--- config.mk ---
export PLATFORM = ihp-sg13g2
export DESIGN_NAME = x_top_mem_resp
export DESIGN_NICKNAME = d
export VERILOG_FILES = /design/src/rtl/x_top_mem_resp.sv
export SDC_FILE = /design/constraint.sdc
export NUM_CORES = 1
export LEC_CHECK = 0
export BUFFER_PORTS_ARGS = -buffer_cell sg13g2_buf_1
export CORE_MARGIN = 20
export CORE_UTILIZATION = 45
export CTS_BUF_LIST = sg13g2_buf_8
export DETAILED_ROUTE_END_ITERATION = 6
export PLACE_DENSITY_LB_ADDON = 0.1
export SETUP_SLACK_MARGIN = 0.02
export SLEW_MARGIN = 30
export SYNTH_ARGS = -nofsm -noshare
export SYNTH_HDL_FRONTEND = slang
export SYNTH_SLANG_ARGS = --single-unit
--- constraint.sdc ---
create_clock -name i_clk -period 3.3 [get_ports i_clk]
set_clock_uncertainty 0.2 [all_clocks]
set_input_delay 0.33 -clock i_clk [delete_from_list [all_inputs] [get_ports i_clk]]
set_output_delay 0.33 -clock i_clk [all_outputs]
set_load 0.1 [all_outputs]
--- src/rtl/x_top_mem_resp.sv ---
// UART-driven memory request bridge: decodes read/write frames from a serial
// initiator, issues one bus request per frame and returns echo/response bytes.

module x_top_uart_rx #(
    parameter int p_clk_hz = 1000000,
    parameter int p_baud   = 9600
) (
    input  logic       i_clk,
    input  logic       i_nrst,
    input  logic       i_rx,
    output logic       o_valid,
    output logic [7:0] o_data
);
    localparam int         CPB     = p_clk_hz / p_baud;
    localparam logic [15:0] BIT_M1  = 16'(CPB - 1);
    localparam logic [15:0] HALF_M1 = 16'(CPB / 2 - 1);
    localparam logic [1:0] RX_IDLE  = 2'd0;
    localparam logic [1:0] RX_START = 2'd1;
    localparam logic [1:0] RX_DATA  = 2'd2;
    localparam logic [1:0] RX_STOP  = 2'd3;

    logic [1:0]  sync_r;
    logic [1:0]  state_r;
    logic [15:0] cnt_r;
    logic [2:0]  bit_r;
    logic [7:0]  shift_r;
    logic        valid_r;

    // Synchronise the line, then sample each bit at its midpoint.
    always_ff @(posedge i_clk or negedge i_nrst) begin
        if (!i_nrst) begin
            sync_r  <= 2'b11;
            state_r <= RX_IDLE;
            cnt_r   <= 16'd0;
            bit_r   <= 3'd0;
            shift_r <= 8'd0;
            valid_r <= 1'b0;
        end else begin
            sync_r  <= {sync_r[0], i_rx};
            valid_r <= 1'b0;
            case (state_r)
                RX_IDLE: begin
                    cnt_r <= 16'd0;
                    if (!sync_r[1]) state_r <= RX_START;
                end
                RX_START: begin
                    if (cnt_r == HALF_M1) begin
                        cnt_r   <= 16'd0;
                        bit_r   <= 3'd0;
                        state_r <= sync_r[1] ? RX_IDLE : RX_DATA;
                    end else begin
                        cnt_r <= cnt_r + 16'd1;
                    end
                end
                RX_DATA: begin
                    if (cnt_r == BIT_M1) begin
                        cnt_r   <= 16'd0;
                        shift_r <= {sync_r[1], shift_r[7:1]};
                        bit_r   <= bit_r + 3'd1;
                        if (bit_r == 3'd7) state_r <= RX_STOP;
                    end else begin
                        cnt_r <= cnt_r + 16'd1;
                    end
                end
                RX_STOP: begin
                    if (cnt_r == BIT_M1) begin
                        cnt_r   <= 16'd0;
                        valid_r <= sync_r[1];
                        state_r <= RX_IDLE;
                    end else begin
                        cnt_r <= cnt_r + 16'd1;
                    end
                end
                default: state_r <= RX_IDLE;
            endcase
        end
    end

    assign o_valid = valid_r;
    assign o_data  = shift_r;
endmodule

module x_top_uart_tx #(
    parameter int p_clk_hz = 1000000,
    parameter int p_baud   = 9600
) (
    input  logic       i_clk,
    input  logic       i_nrst,
    input  logic       i_valid,
    input  logic [7:0] i_data,
    output logic       o_ready,
    output logic       o_tx
);
    localparam int          CPB    = p_clk_hz / p_baud;
    localparam logic [15:0] BIT_M1 = 16'(CPB - 1);

    logic        busy_r;
    logic [8:0]  sh_r;
    logic [15:0] cnt_r;
    logic [3:0]  nbit_r;
    logic        tx_r;

    // Start bit, eight data bits LSB first, one full stop bit before ready again.
    always_ff @(posedge i_clk or negedge i_nrst) begin
        if (!i_nrst) begin
            busy_r <= 1'b0;
            sh_r   <= 9'h1FF;
            cnt_r  <= 16'd0;
            nbit_r <= 4'd0;
            tx_r   <= 1'b1;
        end else if (!busy_r) begin
            if (i_valid) begin
                busy_r <= 1'b1;
                sh_r   <= {1'b1, i_data};
                tx_r   <= 1'b0;
                cnt_r  <= 16'd0;
                nbit_r <= 4'd0;
            end
        end else if (cnt_r == BIT_M1) begin
            cnt_r <= 16'd0;
            if (nbit_r == 4'd9) begin
                busy_r <= 1'b0;
            end else begin
                tx_r   <= sh_r[0];
                sh_r   <= {1'b1, sh_r[8:1]};
                nbit_r <= nbit_r + 4'd1;
            end
        end else begin
            cnt_r <= cnt_r + 16'd1;
        end
    end

    assign o_ready = !busy_r;
    assign o_tx    = tx_r;
endmodule

module x_top_mem_resp #(
    parameter int p_clk_hz  = 1000000,
    parameter int p_baud    = 9600,
    parameter int p_timeout = 100000
) (
    input  logic        i_clk,
    input  logic        i_nrst,
    input  logic        i_rx,
    output logic        o_tx,
    output logic        o_valid,
    output logic        o_rnw,
    input  logic        i_accept,
    output logic [31:0] o_addr,
    output logic [31:0] o_data,
    input  logic [31:0] i_data
);
    localparam logic [3:0] ST_IDLE = 4'd0;
    localparam logic [3:0] ST_A0   = 4'd1;
    localparam logic [3:0] ST_A1   = 4'd2;
    localparam logic [3:0] ST_A2   = 4'd3;
    localparam logic [3:0] ST_A3   = 4'd4;
    localparam logic [3:0] ST_D0   = 4'd5;
    localparam logic [3:0] ST_D1   = 4'd6;
    localparam logic [3:0] ST_D2   = 4'd7;
    localparam logic [3:0] ST_D3   = 4'd8;
    localparam logic [3:0] ST_MEM  = 4'd9;
    localparam logic [3:0] ST_RSP0 = 4'd10;
    localparam logic [3:0] ST_RSP1 = 4'd11;
    localparam logic [3:0] ST_RSP2 = 4'd12;
    localparam logic [3:0] ST_RSP3 = 4'd13;
    localparam logic [3:0] ST_DONE = 4'd14;
    localparam logic [31:0] TMO_M1 = 32'(p_timeout - 1);

    logic        rx_valid_s;
    logic [7:0]  rx_byte_s;
    logic        tx_ready_s;
    logic [3:0]  state_r;
    logic [3:0]  state_nxt_s;
    logic [31:0] tmo_cnt_r;
    logic        tx_valid_r;
    logic [7:0]  tx_byte_r;
    logic        valid_r;
    logic        rnw_r;
    logic [31:0] addr_r;
    logic [31:0] data_r;
    logic [23:0] rdata_hi_r;
    logic        rx_take_s;
    logic        tx_accept_s;
    logic        mem_fire_s;
    logic        counting_s;
    logic        timeout_s;
    logic        load_s;
    logic [7:0]  load_byte_s;

    x_top_uart_rx #(.p_clk_hz(p_clk_hz), .p_baud(p_baud)) u_rx (
        .i_clk  (i_clk),
        .i_nrst (i_nrst),
        .i_rx   (i_rx),
        .o_valid(rx_valid_s),
        .o_data (rx_byte_s)
    );

    x_top_uart_tx #(.p_clk_hz(p_clk_hz), .p_baud(p_baud)) u_tx (
        .i_clk  (i_clk),
        .i_nrst (i_nrst),
        .i_valid(tx_valid_r),
        .i_data (tx_byte_r),
        .o_ready(tx_ready_s),
        .o_tx   (o_tx)
    );

    // Frame sequencing; a byte is only taken when no transmit byte is outstanding.
    always_comb begin
        rx_take_s   = rx_valid_s && !tx_valid_r;
        tx_accept_s = tx_valid_r && tx_ready_s;
        mem_fire_s  = valid_r && i_accept;
        counting_s  = (state_r != ST_IDLE) && (state_r != ST_MEM) && (state_r != ST_DONE);
        timeout_s   = counting_s && (tmo_cnt_r >= TMO_M1) && !rx_valid_s;
        state_nxt_s = state_r;
        load_s      = 1'b0;
        load_byte_s = rx_byte_s;
        if (timeout_s) begin
            state_nxt_s = ST_IDLE;
        end else begin
            case (state_r)
                ST_IDLE: begin
                    if (rx_take_s && (rx_byte_s == 8'h00 || rx_byte_s == 8'h01)) begin
                        state_nxt_s = ST_A0;
                        load_s      = 1'b1;
                    end else begin
                        state_nxt_s = ST_IDLE;
                    end
                end
                ST_A0, ST_A1, ST_A2, ST_D0, ST_D1, ST_D2: begin
                    if (rx_take_s) begin
                        state_nxt_s = state_r + 4'd1;
                        load_s      = 1'b1;
                    end else begin
                        state_nxt_s = state_r;
                    end
                end
                ST_A3, ST_D3: begin
                    if (rx_take_s) begin
                        state_nxt_s = (state_r == ST_A3 && !rnw_r) ? ST_D0 : ST_MEM;
                        load_s      = 1'b1;
                    end else begin
                        state_nxt_s = state_r;
                    end
                end
                ST_MEM: begin
                    if (mem_fire_s) begin
                        state_nxt_s = rnw_r ? ST_RSP0 : ST_DONE;
                        load_s      = 1'b1;
                        load_byte_s = rnw_r ? i_data[7:0] : 8'h00;
                    end else begin
                        state_nxt_s = ST_MEM;
                    end
                end
                ST_DONE: begin
                    if (tx_accept_s) begin
                        state_nxt_s = ST_IDLE;
                    end else begin
                        state_nxt_s = ST_DONE;
                    end
                end
                ST_RSP0, ST_RSP1, ST_RSP2: begin
                    if (rx_take_s) begin
                        state_nxt_s = state_r + 4'd1;
                        load_s      = 1'b1;
                        case (state_r)
                            ST_RSP0: load_byte_s = rdata_hi_r[7:0];
                            ST_RSP1: load_byte_s = rdata_hi_r[15:8];
                            default: load_byte_s = rdata_hi_r[23:16];
                        endcase
                    end else begin
                        state_nxt_s = state_r;
                    end
                end
                ST_RSP3: begin
                    if (rx_take_s) begin
                        state_nxt_s = ST_IDLE;
                    end else begin
                        state_nxt_s = ST_RSP3;
                    end
                end
                default: state_nxt_s = ST_IDLE;
            endcase
        end
    end

    // State register and inter-byte timeout counter.
    always_ff @(posedge i_clk or negedge i_nrst) begin
        if (!i_nrst) begin
            state_r   <= ST_IDLE;
            tmo_cnt_r <= 32'd0;
        end else begin
            state_r <= state_nxt_s;
            if (!counting_s || rx_valid_s || (state_nxt_s != state_r)) begin
                tmo_cnt_r <= 32'd0;
            end else begin
                tmo_cnt_r <= tmo_cnt_r + 32'd1;
            end
        end
    end

    // Transmit slot, bus request and captured fields.
    always_ff @(posedge i_clk or negedge i_nrst) begin
        if (!i_nrst) begin
            tx_valid_r <= 1'b0;
            tx_byte_r  <= 8'h00;
            valid_r    <= 1'b0;
            rnw_r      <= 1'b0;
            addr_r     <= 32'd0;
            data_r     <= 32'd0;
            rdata_hi_r <= 24'd0;
        end else begin
            if (load_s) begin
                tx_valid_r <= 1'b1;
                tx_byte_r  <= load_byte_s;
            end else if (tx_accept_s) begin
                tx_valid_r <= 1'b0;
            end
            // Request goes out only once the final echo has been handed to the transmitter.
            if (mem_fire_s) begin
                valid_r <= 1'b0;
            end else if (state_r == ST_MEM && (!tx_valid_r || tx_accept_s)) begin
                valid_r <= 1'b1;
            end
            if (mem_fire_s && rnw_r) rdata_hi_r <= i_data[31:8];
            if (state_r == ST_IDLE && state_nxt_s == ST_A0) rnw_r <= rx_byte_s[0];
            if (rx_take_s) begin
                case (state_r)
                    ST_A0:   addr_r[7:0]   <= rx_byte_s;
                    ST_A1:   addr_r[15:8]  <= rx_byte_s;
                    ST_A2:   addr_r[23:16] <= rx_byte_s;
                    ST_A3:   addr_r[31:24] <= rx_byte_s;
                    ST_D0:   data_r[7:0]   <= rx_byte_s;
                    ST_D1:   data_r[15:8]  <= rx_byte_s;
                    ST_D2:   data_r[23:16] <= rx_byte_s;
                    ST_D3:   data_r[31:24] <= rx_byte_s;
                    default: addr_r        <= addr_r;
                endcase
            end
        end
    end

    assign o_valid = valid_r;
    assign o_rnw   = rnw_r;
    assign o_addr  = addr_r;
    assign o_data  = data_r;
endmodule

==> results of run 1 <==
critical path, cell delays in order (launching register included):
cell	delay, ns
dfrbpq_1	0.28
nor2b_1	0.35
and4_1	0.26
a21oi_1	0.07
a221oi_1	0.18
a21oi_2	0.11
buf_1	0.16
buf_1	0.20
nor4_1	0.20
metal layers:
layer   up-vias  global-route usage  part of all wire
Metal5        -                   0                 0
Metal3       77               0.129              0.47
Metal2     3010               0.185              0.52
Metal4        0            0.000942             0.013
Metal1     3356                   -                 -
power breakdown:
part           switching, mW  internal (mW)  total (mW)
sequential            0.0287           3.02        3.05
clock                  0.633           1.10        1.73
combinational         0.0900         0.0589       0.149
total                  0.752           4.17        4.93
cell type report:
| class | count | share of cell area |
|---|---|---|
| timing repair buffer | 193 | 0.0870 |
| multi-input combinational | 549 | 0.336 |
| sequential | 182 | 0.501 |
| clock inverter | 10 | 0.00306 |
| inverter | 27 | 0.00826 |
| clock buffer | 49 | 0.0650 |
path summary, 6_finish.rpt:
path | start | endpoint | slack, ns | cells past startpoint
min in group asynchronous | i_nrst | rdata_hi_r[13] | 0.22 | 1
max | state_r[0] | tmo_cnt_r[2] | 1.13 | 8
min reg2reg | o_data[28] | o_data[28] | 0.08 | 2
max in group asynchronous | i_nrst | o_addr[0] | 1.79 | 5
min | i_data[24] | rdata_hi_r[16] | 0.02 | 2
max reg2reg | state_r[0] | tmo_cnt_r[2] | 1.13 | 8
flip-flops by register name, indices dropped and copies added, names as in the netlist, 3 cells and up:
| register | count |
|---|---|
| o_addr | 32 |
| o_data | 32 |
| rdata_hi_r | 24 |
| state_r | 4 |
| tmo_cnt_r | 17 |
| tx_byte_r | 8 |
| u_rx.bit_r | 3 |
| u_rx.cnt_r | 16 |
| u_rx.o_data | 8 |
| u_tx.cnt_r | 16 |
| u_tx.nbit_r | 4 |
| u_tx.sh_r | 8 |
cell families (layout without fill, tap and decap cells):
| logic type | Yosys count | count (layout) | share of synthesized area |
|---|---|---|---|
| AND/OR/NAND/NOR | 304 | 304 | 0.182 |
| flip-flops | 182 | 182 | 0.571 |
| AO/OA/AOI/OAI | 141 | 141 | 0.0875 |
| buffers and inverters | 84 | 279 | 0.0470 |
| multiplexers | 68 | 68 | 0.0790 |
| XOR/XNOR | 36 | 36 | 0.0334 |
synth_stat cells:
library cell	number
a21o_1	9
a21oi_1	16
a21oi_2	4
a221oi_1	2
a22oi_1	13
and2_1	14
and3_1	4
and4_1	4
buf_1	30
buf_2	14
buf_4	7
buf_8	6
dfrbpq_1	182
inv_1	27
mux2_1	68
nand2_1	92
nand2b_1	20
nand3_1	49
nand3b_1	7
nand4_1	16
nor2_1	30
nor2_2	3
nor2b_1	11
nor2b_2	2
nor3_1	16
nor3_2	1
nor4_1	15
nor4_2	12
o21ai_1	97
or2_1	3
or3_1	3
or4_1	2
xnor2_1	13
xor2_1	23
timing repair:
| item | CTS | global route |
|---|---|---|
| endpoints found under the hold margin | 11 | 5 |
| endpoints found under the setup margin | 0 | 0 |
| hold buffers | 11 | 5 |
==> results by group, run 1 <==
Cells and area
  – Multi-input gate area: 5970 um^2
  – Area growth syn-to-layout: 13.9%
  – Most common cell after layout, fill and taps aside: dfrbpq_1
  – Post-route non-filler standard cell count: 1,010
  – Most frequent cells in the layout: 182 x dfrbpq_1, 176 x buf_1, 97 x o21ai_1, 92 x nand2_1, 68 x mux2_1
  – N_diodes: 0
  – Post-layout util: 0.528
  – Filler cell count: 1,865
  – Layout Nets: 1,038
  – Storage cell area: 8920 um^2
  – Final Cell Area: 17,800 um^2
  – Share of cells above drive strength 1: 0.0713

Floorplanning
  – Die area: 51,200 um^2
  – Tap Count: 0
  – Ports: 103
  – Initial core utilization: 0.464
  – Chip width: 226 um
  – Height of the chip: 226 um
  – Core Area: 33,700 um^2
  – Site Rows: 48

Placement
  – Routability cong.: 0.547
  – IO Port Bufs: 102
  – DP Worst Slack: 1.19 ns
  – Dpl cells: 935
  – Dpl hpwl: 22,400 um
  – Area after DPL: 16,300 um^2

Global routing
  – Initial antenna violation count: 0
  – First-pass GRT wire length: 46,300 um
  – Largest net degree at the start of global routing: 17
  – Global route overflow: 0
  – Total track usage: 0.0772
  – Vias in the first global route: 6,846

Routing
  – WL Metal4: 390 um
  – DR vias: 6,443
  – Metal2 Wirelength: 15,200 um
  – Routed Antenna Nets: 0
  – DRC viols: 0
  – Average vias per placed instance: 6.38
  – Initial detailed-routing violation count: 270
  – DR WL Metal3: 13,800 um
  – Total Routed Length: 29,400 um
  – TritonRoute pass-1 iters: 4
  – WL/cell: 29.1 um

Setup path
  – Worst Path Max Fanout: 8
  – Startpoint Class: flop
  – Worst EP required: 3.25 ns
  – Worst Setup End Kind: flop
  – Worst setup path class: flop to flop
  – CP Data Arrival Time: 2.12 ns

Logic synthesis
  – Yosys synthesis warning count: 1
  – Syn Inst Count: 815
  – Share of the synthesized area in the top cell type: 0.571
  – Synth Area per Inst: 19.2 um^2
  – Synth area leader: dfrbpq_1
  – Synth Register Bits: 182
  – Post-Syn Nets: 851
  – Sequential-to-total area share from yosys stat: 0.571
  – Synth unique cells: 34
  – Top cells by area, synth: dfrbpq_1 57%, mux2_1 7.9%, o21ai_1 5.6%
  – Syn Std Cell Area: 15,600 um^2

Clock network
  – CTS Buf Count: 49
  – CTS Buffer Depth: 3
  – CTS tree: done
  – Clock-pin slew on the worst setup and hold paths: 0.03 ns
  – Clock Latency Late Sink: 0.30 ns
  – H-tree depth: 5
  – Post-CTS Resized: 0
  – Post-CTS Setup Bufs: 0
  – Clock Sinks: 182
  – CTS root buf: buf_8

Min path
  – Hold WC Path Type: primary input to flop

Timing
  – Hold_ws: 0.0227 ns
  – Worst-Margin Slew: 1.03 ns
  – RSZ-0062 raised after global routing: no
  – Final WS setup: 1.13 ns
  – Post-layout min period: 2.17 ns
  – Final hold violations: 0
  – Final Cycle Share: 0.658
  – Max-fanout violation count: 1
  – Final setup fails: 0
  – Slew HR: 0.588
  – Highest clock rate: 461 MHz
  – Slew Limit Fails: 0
  – Setup_tns: 0 ns

Run
  – Max-cap violations: 0

Power and ir drop
  – VDD IR max: 0.00504 V
  – Power after layout: 4.93 mW
  – Total leakage power: 1090 nW
  – Pwr dens: 277 nW/um^2

Run status
  – Run status: finished with violations
  – Failing checks: max-fanout violations
Power figures use the tool's default switching activity.
==> inputs of run 2 (changes only) <==
==> constraint.sdc (replaced) <==
create_clock -name i_clk -period 2.12 [get_ports i_clk]
set_clock_uncertainty 0.2 [all_clocks]
set_input_delay 0.212 -clock i_clk [delete_from_list [all_inputs] [get_ports i_clk]]
set_output_delay 0.212 -clock i_clk [all_outputs]
set_load 0.1 [all_outputs]
==> results by group, run 2 (synthesis results as in run 1) <==
Run status
  – Run status: finished with violations (unchanged)
  – Failing checks: max-fanout violations (unchanged)

Timing
  – Hold_ws: 0.0520 ns (was 0.0227 ns)
  – Worst-Margin Slew: 0.463 ns (was 1.03 ns)
  – Highest clock rate: 520 MHz (was 461 MHz)
  – Max-fanout violation count: 1 (unchanged)
  – Post-layout min period: 1.92 ns (was 2.17 ns)
  – RSZ-0062 raised after global routing: no (unchanged)
  – Slew HR: 0.815 (was 0.588)
  – Setup_tns: 0 ns (unchanged)
  – Final setup fails: 0 (unchanged)
  – Final Cycle Share: 0.908 (was 0.658)
  – Final hold violations: 0 (unchanged)
  – Slew Limit Fails: 0 (unchanged)

Setup path
  – Critical path's largest stage delay: 0.23 ns (was 0.35 ns)
  – Delay-heaviest family, CP: simple AND/OR/NAND/NOR gates (unchanged)
  – R2R Setup Slk: 0.20 ns (was 1.13 ns)
  – Cell chain of the critical path: nor2b_2, buf_1, a21oi_2, or4_1, a22oi_1, a21oi_2, buf_1, nor4_1 (was nor2b_1, and4_1, a21oi_1, a221oi_1, a21oi_2, buf_1, buf_1, nor4_1)
  – CP Buf/Inv Count: 2 (unchanged)
  – Worst Path Max Fanout: 7 (was 8)
  – Slowest CP cell: or4_1 (was nor2b_1)
  – Worst setup path class: flop to flop (unchanged)
  – Worst Setup End Kind: flop (unchanged)
  – CP Data Arrival Time: 1.87 ns (was 2.12 ns)
  – Worst EP required: 2.06 ns (was 3.25 ns)
  – Startpoint Class: flop (unchanged)

Routing
  – DRC viols: 0 (unchanged)
  – Routed Antenna Nets: 0 (unchanged)
  – Average vias per placed instance: 6.41 (was 6.38)
  – WL/cell: 28.6 um (was 29.1 um)
  – TritonRoute pass-1 iters: 4 (unchanged)
  – DR vias: 6,578 (was 6,443)
  – Total Routed Length: 29,400 um (about the same)
  – Initial detailed-routing violation count: 353 (was 270)

Global routing
  – First-pass GRT wire length: 46,900 um (was 46,300 um)
  – Vias in the first global route: 6,987 (was 6,846)
  – Global route overflow: 0 (unchanged)
  – Total track usage: 0.0776 (was 0.0772)
  – Initial antenna violation count: 0 (unchanged)
  – Largest net degree at the start of global routing: 17 (unchanged)

Cells and area
  – Most frequent cells in the layout: 182 x dfrbpq_1, 178 x buf_1, 97 x o21ai_1, 92 x nand2_1, 68 x mux2_1 (was 182 x dfrbpq_1, 176 x buf_1, 97 x o21ai_1, 92 x nand2_1, 68 x mux2_1)
  – Layout Nets: 1,055 (was 1,038)
  – Most common cell after layout, fill and taps aside: dfrbpq_1 (unchanged)
  – Share of cells above drive strength 1: 0.0740 (was 0.0713)
  – N_diodes: 0 (unchanged)
  – Area growth syn-to-layout: 15.6% (was 13.9%)
  – Filler cell count: 1,794 (was 1,865)

Power and ir drop
  – Net Sw Power: 1.18 mW (was 752 uW)
  – Total leakage power: 1090 nW (about the same)
  – VDD IR max: 0.00672 V (was 0.00504 V)
  – Comb pwr share: 0.033 (was 0.030)
  – Switching Share: 0.153 (about the same)
  – Part of the power in registers: 0.617 (was 0.619)
  – Clock share of power: 0.350 (was 0.351)
  – Pint: 6.51 mW (was 4.17 mW)
  – Pwr dens: 426 nW/um^2 (was 277 nW/um^2)

Floorplanning
  – Chip width: 226 um (unchanged)
  – Height of the chip: 226 um (unchanged)
  – Die area: 51,200 um^2 (unchanged)
  – Core Area: 33,700 um^2 (unchanged)
  – Initial core utilization: 0.464 (unchanged)
  – Ports: 103 (unchanged)
  – Site Rows: 48 (unchanged)
  – Tap Count: 0 (unchanged)

Clock network
  – CTS tree: done (unchanged)
  – Clock Latency Late Sink: 0.31 ns (was 0.30 ns)
  – CTS Buf Count: 49 (unchanged)
  – CTS Buffer Depth: 3 (unchanged)
  – Clock-pin slew on the worst setup and hold paths: 0.03 ns (about the same)
  – CTS root buf: buf_8 (unchanged)
  – Post-CTS Setup Bufs: 0 (unchanged)
  – Clock Sinks: 182 (unchanged)
  – H-tree depth: 5 (unchanged)

Min path
  – Hold WC Path Type: primary input to flop (unchanged)

Placement
  – IO Port Bufs: 102 (unchanged)
  – Routability cong.: 0.546 (was 0.547)
  – Dpl hpwl: 22,500 um (was 22,400 um)

Run
  – Max-cap violations: 0 (unchanged)
run 2: power by group through the flow:
stage,Combinational [mW],Clock (mW),Sequential (mW)
floorplan,0.138,0,4.76
global placement,0.214,0,4.78
detailed placement,0.221,0,4.78
CTS,0.252,2.73,4.74
global route,0.278,2.87,4.75
finish,0.251,2.69,4.74
run 2: final timing paths:
check | depth (start not counted) | to | start
worst min register to register | 2 | o_addr[3] | o_addr[3]
worst max register to register | 8 | tmo_cnt_r[5] | u_rx.o_valid
worst max-delay path | 8 | tmo_cnt_r[5] | u_rx.o_valid
max in group asynchronous | 4 | o_addr[3] | i_nrst
worst min-delay path | 4 | tx_byte_r[7] | i_data[7]
min in group asynchronous | 2 | u_tx.cnt_r[11] | i_nrst
run 2: per-layer routing:
metal	global-route usage	part of all wire	up-vias	wire length (um)
Metal5	0	0.00034	-	10
Metal1	-	-	3406	-
Metal4	0.00129	0.025	6	726
Metal2	0.191	0.51	3055	15100
Metal3	0.125	0.46	111	13600
run 2: area by class of cell:
type / count / area, um^2 / share of cell area
clock buffers: 49 / 1160 / 0.0640
repair buffers: 210 / 1810 / 0.100
multi-input cells: 549 / 5970 / 0.331
flip-flops and latches: 182 / 8920 / 0.494
clock inverters: 10 / 54.4 / 0.00301
inverters: 27 / 147 / 0.00814
run 2: worst min-delay path, cell delays in order:
cell and delay [ns]:
buf_1 0.07, a22oi_1 0.08, o21ai_1 0.04, mux2_1 0.09
run 2: metrics by stage:
stage / setup slack, ns / area (um^2) / util / power (mW) / instances
after global placement: 0.289 / 16400 / 0.487 / 5.00 / 941
final: 0.196 / 18100 / 0.536 / 7.69 / 1027
after CTS: 0.210 / 18100 / 0.536 / 7.72 / 1027
after floorplan: 0.518 / 15600 / - / 4.90 / 815
after global routing: 0.0321 / 18100 / 0.536 / 7.89 / 1027
after detailed placement: 0.201 / 16400 / 0.487 / 5.00 / 941
run 2: what timing repair did:
| action | CTS | global route |
|---|---|---|
| hold buffers | 27 | 0 |
| hold endpoints to repair | 27 | 0 |
| gates resized for setup | 0 | 0 |
==> inputs of run 3 (changes only) <==
--- a/config.mk
+++ b/config.mk
@@ -10,6 +10,7 @@
 export CORE_UTILIZATION = 45
 export CTS_BUF_LIST = sg13g2_buf_8
 export DETAILED_ROUTE_END_ITERATION = 6
+export MAX_ROUTING_LAYER = Metal4
 export PLACE_DENSITY_LB_ADDON = 0.1
 export SETUP_SLACK_MARGIN = 0.02
 export SLEW_MARGIN = 30
==> results by group, run 3 (synthesis results as in run 1) <==
Power and ir drop
  – Switching Share: 0.153 (about the same)
  – Power after layout: 7.68 mW (was 7.69 mW)
  – Pint: 6.51 mW (unchanged)
  – Net Sw Power: 1.17 mW (was 1.18 mW)
  – VDD IR max: 0.00672 V (about the same)
  – Comb pwr share: 0.033 (about the same)
  – Clock share of power: 0.350 (about the same)
  – Part of the power in registers: 0.617 (about the same)
  – Pwr dens: 426 nW/um^2 (about the same)
  – Total leakage power: 1090 nW (unchanged)

Placement
  – Dpl hpwl: 22,500 um (unchanged)
  – Area after DPL: 16,400 um^2 (unchanged)
  – Dpl cells: 941 (unchanged)
  – Routability cong.: 0.679 (was 0.546)
  – DP Worst Slack: 0.201 ns (unchanged)
  – IO Port Bufs: 102 (unchanged)

Clock network
  – Clock-pin slew on the worst setup and hold paths: 0.03 ns (about the same)
  – Clock Sinks: 182 (unchanged)
  – H-tree depth: 5 (unchanged)
  – CTS Hold Bufs: 27 (unchanged)
  – Clock Latency Late Sink: 0.31 ns (about the same)
  – Post-CTS Setup Bufs: 0 (unchanged)
  – CTS Buffer Depth: 3 (unchanged)
  – Post-CTS Resized: 0 (unchanged)
  – CTS Buf Count: 49 (unchanged)
  – CTS tree: done (unchanged)
  – CTS root buf: buf_8 (unchanged)

Global routing
  – Vias in the first global route: 7,026 (was 6,987)
  – Largest net degree at the start of global routing: 17 (unchanged)
  – Global route overflow: 0 (unchanged)
  – First-pass GRT wire length: 47,100 um (was 46,900 um)
  – Initial antenna violation count: 0 (unchanged)
  – Total track usage: 0.108 (was 0.0776)

Floorplanning
  – Chip width: 226 um (unchanged)
  – Ports: 103 (unchanged)
  – Height of the chip: 226 um (unchanged)
  – Tap Count: 0 (unchanged)
  – Site Rows: 48 (unchanged)
  – Die area: 51,200 um^2 (unchanged)
  – Initial core utilization: 0.464 (unchanged)
  – Core Area: 33,700 um^2 (unchanged)

Routing
  – Average vias per placed instance: 6.41 (about the same)
  – Initial detailed-routing violation count: 391 (was 353)
  – DR vias: 6,587 (was 6,578)
  – Routed Antenna Nets: 0 (unchanged)
  – WL/cell: 28.7 um (was 28.6 um)
  – TritonRoute pass-1 iters: 4 (unchanged)
  – DRC viols: 0 (unchanged)
  – Total Routed Length: 29,400 um (about the same)

Cells and area
  – Most common cell after layout, fill and taps aside: dfrbpq_1 (unchanged)
  – Post-route non-filler standard cell count: 1,027 (unchanged)
  – Multi-input gate area: 5970 um^2 (unchanged)
  – Storage cell area: 8920 um^2 (unchanged)
  – Most frequent cells in the layout: 182 x dfrbpq_1, 178 x buf_1, 97 x o21ai_1, 92 x nand2_1, 68 x mux2_1 (unchanged)
  – Filler cell count: 1,794 (unchanged)
  – Post-layout util: 0.536 (unchanged)
  – Share of cells above drive strength 1: 0.0740 (unchanged)
  – Layout Nets: 1,055 (unchanged)
  – N_diodes: 0 (unchanged)
  – Final Cell Area: 18,100 um^2 (unchanged)
  – Area growth syn-to-layout: 15.6% (unchanged)

Setup path
  – CP Buf/Inv Count: 2 (unchanged)
  – Worst Setup End Kind: flop (unchanged)
  – Worst setup path class: flop to flop (unchanged)
  – Worst Path Max Fanout: 7 (unchanged)
  – CP Data Arrival Time: 1.88 ns (was 1.87 ns)
  – Delay-heaviest family, CP: simple AND/OR/NAND/NOR gates (unchanged)
  – Slowest CP cell: dfrbpq_1 (was or4_1)
  – Critical path's largest stage delay: 0.23 ns (about the same)
  – Startpoint Class: flop (unchanged)
  – Worst EP required: 2.07 ns (was 2.06 ns)
  – Cell chain of the critical path: nor2b_2, buf_1, a21oi_2, or4_1, a22oi_1, a21oi_2, buf_1, nor4_1 (unchanged)

Timing
  – Final setup fails: 0 (unchanged)
  – Setup_tns: 0 ns (unchanged)
  – Slew HR: 0.815 (about the same)
  – RSZ-0062 raised after global routing: no (unchanged)
  – Hold_ws: 0.0458 ns (was 0.0520 ns)
  – Slew Limit Fails: 0 (unchanged)
  – Final Cycle Share: 0.912 (was 0.908)
  – Max-fanout violation count: 1 (unchanged)
  – Final hold violations: 0 (unchanged)
  – Worst-Margin Slew: 0.464 ns (was 0.463 ns)
  – Final WS setup: 0.188 ns (was 0.196 ns)
  – Post-layout min period: 1.93 ns (was 1.92 ns)
  – Highest clock rate: 517 MHz (was 520 MHz)

Run status
  – Failing checks: max-fanout violations (unchanged)
  – Run status: finished with violations (unchanged)

Run
  – Max-cap violations: 0 (unchanged)

Min path
  – Hold WC Path Type: primary input to flop (unchanged)
==> run 3: cell counts in the layout (fill, tap and decap cells not counted) <==
Identical to the previous run, type by type.
==> run 3: cell type report <==
type,count,area share
Clock buffer,49,0.0640
Inverter,27,0.00814
Clock inverter,10,0.00301
Sequential cell,182,0.494
Timing Repair Buffer,210,0.100
Multi-Input combinational cell,549,0.331
==> run 3: power groups by stage <==
| stage | Sequential (mW) | Combinational (mW) | Clock [mW] |
|---|---|---|---|
| floorplan | 4.76 | 0.138 | 0 |
| global placement | 4.78 | 0.214 | 0 |
| detailed placement | 4.78 | 0.221 | 0 |
| CTS | 4.74 | 0.252 | 2.73 |
| global route | 4.75 | 0.278 | 2.87 |
| finish | 4.74 | 0.250 | 2.69 |
==> run 3: per-layer routing <==
| metal | vias up | global-route usage | share of wire | routed length, um |
|---|---|---|---|---|
| Metal1 | 3406 | - | - | - |
| Metal2 | 3062 | 0.191 | 0.52 | 15300 |
| Metal3 | 119 | 0.125 | 0.46 | 13600 |
| Metal4 | 0 | 0.00129 | 0.020 | 589 |
| Metal5 | - | - | 0 | 0 |
==> run 3: worst paths after layout <==
check | startpoint | endpoint | slack (ns) | cells past startpoint
setup / recovery | u_rx.o_valid | tmo_cnt_r[5] | 0.19 | 8
hold / removal | i_data[7] | tx_byte_r[7] | 0.05 | 4
setup reg to reg | u_rx.o_valid | tmo_cnt_r[5] | 0.19 | 8
hold reg to reg | o_data[6] | o_data[6] | 0.08 | 2
max in group asynchronous | i_nrst | o_addr[3] | 1.08 | 4
min in group asynchronous | i_nrst | u_tx.cnt_r[11] | 0.17 | 2
==> run 3: worst reg2reg max path, stage by stage (launching register included) <==
cell      delay (ns)
dfrbpq_1        0.23
nor2b_2         0.19
buf_1           0.15
a21oi_2         0.09
or4_1           0.23
a22oi_1         0.12
a21oi_2         0.18
buf_1           0.18
nor4_1          0.19
